===== src/rtl/dot_pkg.sv =====
// Shared types and constants for the pipelined dot-product engine.
package dot_pkg;

    typedef enum logic [1:0] {
        IDLE  = 2'd0,
        RUN   = 2'd1,
        DRAIN = 2'd2,
        DONE  = 2'd3
    } state_t;

    localparam int unsigned DRAIN_CYCLES = 3;
    localparam int unsigned DRAIN_CNT_W  = $clog2(DRAIN_CYCLES);
    localparam int unsigned CYC_W        = 16;

    // Increment that sticks at all-ones instead of wrapping.
    function automatic logic [CYC_W-1:0] sat_inc(input logic [CYC_W-1:0] v);
        return (&v) ? v : v + CYC_W'(1);
    endfunction

endpackage


===== src/rtl/dot_adder_tree.sv =====
// Registered adder tree over LANES inputs; inputs are padded to a power of two with zeros.
module dot_adder_tree #(
    parameter int unsigned LANES = 16,
    parameter int unsigned IN_W  = 16
) (
    input  logic                          clk,
    input  logic                          rst,
    input  logic                          signed_mode,
    input  logic [LANES*IN_W-1:0]         in_data,
    output logic [IN_W+$clog2(LANES):0]   sum
);

    localparam int unsigned DEPTH = $clog2(LANES);
    localparam int unsigned PAD   = 1 << DEPTH;
    localparam int unsigned OUT_W = IN_W + DEPTH + 1;

    function automatic logic [OUT_W-1:0] extend(input logic [IN_W-1:0] x, input logic sm);
        return {{(OUT_W-IN_W){sm & x[IN_W-1]}}, x};
    endfunction

    // Level 0 holds extended leaves, each further level halves the node count.
    for (genvar l = 0; l <= DEPTH; l++) begin : g_lvl
        logic [OUT_W-1:0] node [PAD >> l];
        if (l == 0) begin : g_leaf
            for (genvar i = 0; i < PAD; i++) begin : g_in
                if (i < LANES) begin : g_real
                    assign node[i] = extend(in_data[i*IN_W +: IN_W], signed_mode);
                end else begin : g_pad
                    assign node[i] = '0;
                end
            end
        end else begin : g_sum
            for (genvar i = 0; i < (PAD >> l); i++) begin : g_add
                assign node[i] = g_lvl[l-1].node[2*i] + g_lvl[l-1].node[2*i+1];
            end
        end
    end

    // Single pipeline register on the tree root.
    always_ff @(posedge clk) begin
        if (!rst) begin
            sum <= '0;
        end else begin
            sum <= g_lvl[DEPTH].node[0];
        end
    end

endmodule


===== src/rtl/pipelined_dot_engine.sv =====
// Streaming dot-product engine: multiply stage, adder-tree stage, accumulate stage.
module pipelined_dot_engine
    import dot_pkg::*;
#(
    parameter int unsigned LANES  = 16,
    parameter int unsigned ELEM_W = 8,
    parameter int unsigned LEN_W  = 11,
    parameter int unsigned ACC_W  = 40
) (
    input  logic                      clk,
    input  logic                      rst,
    input  logic                      start,
    input  logic [LEN_W-1:0]          len,
    input  logic                      signed_mode,
    output logic                      busy,
    input  logic                      in_valid,
    output logic                      in_ready,
    input  logic [LANES*ELEM_W-1:0]   in_a,
    input  logic [LANES*ELEM_W-1:0]   in_b,
    output logic                      res_valid,
    input  logic                      res_ready,
    output logic [ACC_W-1:0]          result,
    output logic                      overflow,
    output logic [CYC_W-1:0]          cycle_count
);

    localparam int unsigned PROD_W  = 2 * ELEM_W;
    localparam int unsigned SUM_W   = PROD_W + $clog2(LANES) + 1;
    localparam int unsigned EXT_W   = ((ACC_W > SUM_W) ? ACC_W : SUM_W) + 2;
    localparam int unsigned LANE_CW = $clog2(LANES + 1);

    state_t                   state, state_d;
    logic [LEN_W-1:0]         beats_left, beats_d, beats_start;
    logic [DRAIN_CNT_W-1:0]   drain_cnt, drain_d;
    logic [LANE_CW-1:0]       last_lanes, last_start;
    logic [31:0]              len_m1;
    logic                     mode_q, accept, xfer, final_beat;
    logic                     p1_valid, p2_valid;
    logic [LANES*PROD_W-1:0]  prod_c, prod_q;
    logic [SUM_W-1:0]         sum_q;
    logic [EXT_W-1:0]         acc_ext, sum_ext, acc_sum;
    logic                     ovf_now;

    // Beat count and live lanes of the final beat, derived from the requested length.
    always_comb begin
        len_m1      = 32'(len) - 32'd1;
        beats_start = LEN_W'(len_m1 / LANES + 32'd1);
        last_start  = LANE_CW'(len_m1 % LANES + 32'd1);
    end

    // Next-state logic and beat/drain bookkeeping.
    always_comb begin
        state_d    = state;
        beats_d    = beats_left;
        drain_d    = drain_cnt;
        accept     = (state == IDLE) && start;
        final_beat = (beats_left == LEN_W'(1));
        xfer       = (state == RUN) && (beats_left != '0) && in_valid;
        case (state)
            IDLE: begin
                if (start) begin
                    if (len == '0) begin
                        state_d = DONE;
                    end else begin
                        state_d = RUN;
                        beats_d = beats_start;
                    end
                end
            end
            RUN: begin
                if (xfer) begin
                    beats_d = beats_left - LEN_W'(1);
                    if (final_beat) begin
                        state_d = DRAIN;
                        drain_d = '0;
                    end
                end
            end
            DRAIN: begin
                drain_d = drain_cnt + DRAIN_CNT_W'(1);
                if (drain_cnt == DRAIN_CNT_W'(DRAIN_CYCLES - 1)) begin
                    state_d = DONE;
                end
            end
            DONE: begin
                if (res_ready) begin
                    state_d = IDLE;
                end
            end
            default: state_d = IDLE;
        endcase
    end

    // Lane products; lanes past the requested length on the final beat contribute zero.
    always_comb begin
        logic signed [ELEM_W:0]   sa, sb;
        logic signed [PROD_W-1:0] pf;
        prod_c = '0;
        for (int k = 0; k < LANES; k++) begin
            sa = $signed({mode_q & in_a[k*ELEM_W + ELEM_W - 1], in_a[k*ELEM_W +: ELEM_W]});
            sb = $signed({mode_q & in_b[k*ELEM_W + ELEM_W - 1], in_b[k*ELEM_W +: ELEM_W]});
            pf = PROD_W'(sa) * PROD_W'(sb);
            if (final_beat && (LANE_CW'(k) >= last_lanes)) begin
                pf = '0;
            end
            prod_c[k*PROD_W +: PROD_W] = pf;
        end
    end

    // Accumulate in a widened domain so range escape is visible in the upper bits.
    always_comb begin
        acc_ext = {{(EXT_W-ACC_W){mode_q & result[ACC_W-1]}}, result};
        sum_ext = {{(EXT_W-SUM_W){mode_q & sum_q[SUM_W-1]}}, sum_q};
        acc_sum = acc_ext + sum_ext;
        if (mode_q) begin
            ovf_now = !((&acc_sum[EXT_W-1:ACC_W-1]) || !(|acc_sum[EXT_W-1:ACC_W-1]));
        end else begin
            ovf_now = |acc_sum[EXT_W-1:ACC_W];
        end
    end

    dot_adder_tree #(
        .LANES (LANES),
        .IN_W  (PROD_W)
    ) u_tree (
        .clk         (clk),
        .rst         (rst),
        .signed_mode (mode_q),
        .in_data     (prod_q),
        .sum         (sum_q)
    );

    // State register and registered handshake/status outputs.
    always_ff @(posedge clk) begin
        if (!rst) begin
            state      <= IDLE;
            beats_left <= '0;
            drain_cnt  <= '0;
            busy       <= 1'b0;
            in_ready   <= 1'b0;
            res_valid  <= 1'b0;
        end else begin
            state      <= state_d;
            beats_left <= beats_d;
            drain_cnt  <= drain_d;
            busy       <= (state_d != IDLE);
            in_ready   <= (state_d == RUN) && (beats_d != '0);
            res_valid  <= (state_d == DONE);
        end
    end

    // Datapath: product stage, valid pipeline, accumulator and cycle counter.
    always_ff @(posedge clk) begin
        if (!rst) begin
            mode_q      <= 1'b0;
            last_lanes  <= '0;
            p1_valid    <= 1'b0;
            p2_valid    <= 1'b0;
            prod_q      <= '0;
            result      <= '0;
            overflow    <= 1'b0;
            cycle_count <= '0;
        end else begin
            p1_valid <= xfer;
            p2_valid <= p1_valid;
            if (xfer) begin
                prod_q <= prod_c;
            end
            if (accept) begin
                mode_q      <= signed_mode;
                last_lanes  <= last_start;
                result      <= '0;
                overflow    <= 1'b0;
                cycle_count <= '0;
            end else begin
                if (p2_valid) begin
                    result   <= acc_sum[ACC_W-1:0];
                    overflow <= overflow | ovf_now;
                end
                if ((state == RUN) || (state == DRAIN)) begin
                    cycle_count <= sat_inc(cycle_count);
                end
            end
        end
    end

endmodule


===== config.mk =====
export PLATFORM = asap7
export DESIGN_NAME = pipelined_dot_engine
export DESIGN_NICKNAME = d
export VERILOG_FILES = /design/src/rtl/dot_pkg.sv /design/src/rtl/dot_adder_tree.sv /design/src/rtl/pipelined_dot_engine.sv
export SDC_FILE = /design/constraint.sdc
export NUM_CORES = 2
export LEC_CHECK = 0
export BUFFER_PORTS_ARGS = -buffer_cell BUFx4_ASAP7_75t_R
export CAP_MARGIN = 0
export CORE_MARGIN = 3
export CORE_UTILIZATION = 55
export CORNER = WC
export CTS_CLUSTER_DIAMETER = 40
export DETAILED_ROUTE_END_ITERATION = 16
export GPL_TIMING_DRIVEN = 0
export PLACE_DENSITY = 0.71
export SLEW_MARGIN = 40
export SYNTH_ARGS = -nofsm -noshare
export SYNTH_HDL_FRONTEND = slang
export SYNTH_SLANG_ARGS = --single-unit

===== constraint.sdc =====
# times in ps, capacitances in fF
create_clock -name clk -period 1800 [get_ports clk]
set_input_delay 90 -clock clk [delete_from_list [all_inputs] [get_ports clk]]
set_output_delay 90 -clock clk [all_outputs]
set_load 5 [all_outputs]

==> run metrics <==
Crit Reg-Reg Endpoint=u_tree.sum[20]$_SDFF_PN0_; WL/cell=2.39 um; min Tclk post-route=1731 ps; slowest stage delay, CP=between 100 and 150 ps; #FFs+latches synth=360; Worst Hold Class=input port to register; H-tree depth=1; skew final=19.4 ps; Hold Vio Cnt, Final=0; area of the multi-input gates=around 770 um2; CTS Root Cell=BUFx8; crit end category=register; Tcrit/Tclk final=0.961; Mapped Nets=between 9000 and 10000; hold depth=3; first-pass GRT wire length=34000 um; outcome=complete, no violations; Synth area leader=FAx1; leakage power=between 10000 and 15000 nW; top post-synthesis cells by area=FAx1 21%, XNOR2x2 14%, DFFHQNx1 11%; area grow syn2layout=5.40%; fillcell total=9515; M4 wire len=2480 um; Mapped Area=between 900 and 1000 um2; Num CTS Buffers=24; most common cell after layout, fill and taps aside=INVx1; worst skew pair latency=145 ps; WL M3=10900 um; measured slew at the worst slew-check pin=approximately 180 ps; share of the synthesized area in the top cell type=0.206; drt pass-1 iters=7; Worst path most repeated cell=FAx1; r2r startpoint=prod_q[129]$_SDFFE_PN0P_; fmax=578 MHz; largest net degree at the start of global routing=23; CTS tree=done; Rows=156; Yosys warnings=1; main flop type after synthesis=DFFHQNx1; worst reg-to-reg setup slack=approximately 69 ps; IO Port Bufs=178; Power Density=2400 nW/um2; TritonCTS Sinks=between 300 and 400; peak supply drop=0.00259 V; GPL Wtd Cong=0.597; gr ovfl total=0; most frequent cells in the layout=1638 x INVx1, 1076 x AND2x2, 997 x FAx1, 885 x XNOR2x2, 737 x BUFx2; clk slew on worst S/H paths=about 25 ps; GRT Overall Usage=0.112; post-synthesis async set-or-reset flop share=0; WP data required=1933 ps; Crit path arrival time=1863 ps; CP Max Fanout=4; wire length on M2=7900 um; Final Max Slew Viols=0; Worst Hold End=prod_q[112]$_SDFFE_PN0P_; Die W=around 48 um; register area share after synthesis=0.106; max cap viols=0; Final WS setup=69.3 ps; initial core utilization=0.554; Area after DPL=just over 1000 um2; final hold slack=13.3 ps; cts hold-fix bufs=0; DRC=0; DR vias=roughly 67000; register area=105 um2; Max-slew headroom=0.424; Mapped Avg Cell Area=0.116 um2; die area=~2300 um2; Iter 0 DRT Violations=roughly 1500; Layout Nets=10100; unrepaired setup endpoints after global routing=no; ANT nets after route=0; critical path type=register to register; CTS Buffer Depth=3; Cells after Synth=8487; Synth cell types=46; core area=roughly 1800 um2; Post-DP HPWL=18800 um; vias per cell=roughly 7.3; share of layout cells above drive strength 1=0.466; fin area=1040 um2; vias in the first global route=63500; pre-CTS setup slack=-139 ps; Reg2Reg Depth=31; Slowest-stage cell, CP=FAx1; I/O pin cnt=333; Hold Crit Start=in_a[56]; Final setup viols=0; DIE HEIGHT=48.4 um; ant diodes=0; routed wire length=22100 um; Startpoint Class=register
==> where the power goes <==
group	internal [W]	total, W	switching [W]	leakage, nW
registers	0.000238	0.000263	0.0000241	927
clock network	0.0000921	0.000167	0.0000748	229
logic	0.00108	0.00207	0.000978	11300
total	0.00141	0.00250	0.00108	12400
==> how the worst max path moves through the flow <==
stage                                           end  cells after the start                      from
after CTS                   prod_q[63]$_SDFFE_PN0P_                     28       mode_q$_SDFFE_PN0P_
after global routing      u_tree.sum[20]$_SDFF_PN0_                     32  prod_q[209]$_SDFFE_PN0P_
after floorplan           u_tree.sum[20]$_SDFF_PN0_                     26  prod_q[211]$_SDFFE_PN0P_
final                     u_tree.sum[20]$_SDFF_PN0_                     31  prod_q[129]$_SDFFE_PN0P_
after global placement      prod_q[63]$_SDFFE_PN0P_                     29       mode_q$_SDFFE_PN0P_
after detailed placement    prod_q[63]$_SDFFE_PN0P_                     29       mode_q$_SDFFE_PN0P_
==> metrics by stage <==
| stage | utilization | power, W | TNS [ps] | std cells |
|---|---|---|---|---|
| after global placement | 0.571 | 0.00224 | -8306 | 9056 |
| after detailed placement | 0.575 | 0.00231 | -1192 | 9145 |
| after floorplan | - | 0.00205 | 0 | 8487 |
| final | 0.584 | 0.00250 | 0 | 9249 |
| after CTS | 0.581 | 0.00248 | 0 | 9187 |
| after global routing | 0.584 | 0.00260 | 0 | 9249 |
==> cell usage after synthesis, drive strengths merged (125+ instances only) <==
cell type and n:
AND2 1077, AND3 144, AO21 275, AO32 166
BUF 613, DFFHQN 360, FA 997, INV 1640
MAJ 323, NAND2 387, NOR2 247, OA21 181
OAI22 125, OR2 207, XNOR2 890, XOR2 342
==> routing by layer <==
layer / GRT usage / up-vias / share of wire
M7: 0 / - / 0
M6: 0 / 0 / 0
M5: 0.0223 / 4 / 0.036
M4: 0.0268 / 310 / 0.11
M3: 0.231 / 3653 / 0.49
M2: 0.262 / 39000 / 0.36
M1: - / 24500 / -
==> cell type report <==
class / instances / share of cell area
inverter: 1640 / 0.0690
tap: 391 / 0.0109
timing repair buffer: 329 / 0.0290
clock inverter: 10 / 0.00188
buffer: 612 / 0.0433
sequential: 360 / 0.101
multi-input combinational: 5874 / 0.736
clock buffer: 33 / 0.00919
==> registers in the layout (all words and copies together) (netlist names), 2 cells and up <==
| signal | cells |
|---|---|
| u_tree.sum | 21 |
| result | 40 |
| drain_cnt | 2 |
| last_lanes | 5 |
| state | 2 |
| beats_left | 11 |
| cycle_count | 16 |
| prod_q | 256 |
==> critical path: cells and delay by family (launching register included) <==
| kind | cells | cell delay, ps |
|---|---|---|
| fa+ha+maj | 11 | 834 |
| simple gates | 6 | 256 |
| compound gates | 6 | 237 |
| xor+xnor | 3 | 175 |
| buf+inv | 5 | 143 |
| flops | 1 | 75 |
==> cell families after synthesis <==
family                   after synthesis  share of synthesized area
AO/OA/AOI/OAI                       1026                      0.120
flip-flops                           360                      0.106
adder cells (fa/ha/maj)             1320                      0.249
buffers and inverters               2253                      0.118
XOR/XNOR                            1232                      0.200
AND/OR/NAND/NOR                     2296                      0.206
==> repair_timing <==
action | 4_1_cts | 5_1_grt
setup buffers | 0 | 2
gates resized for setup | 6 | 4
setup endpoints to repair | 28 | 3
pin swaps | 0 | 2
Note: power is estimated with default switching activity, not from simulation.
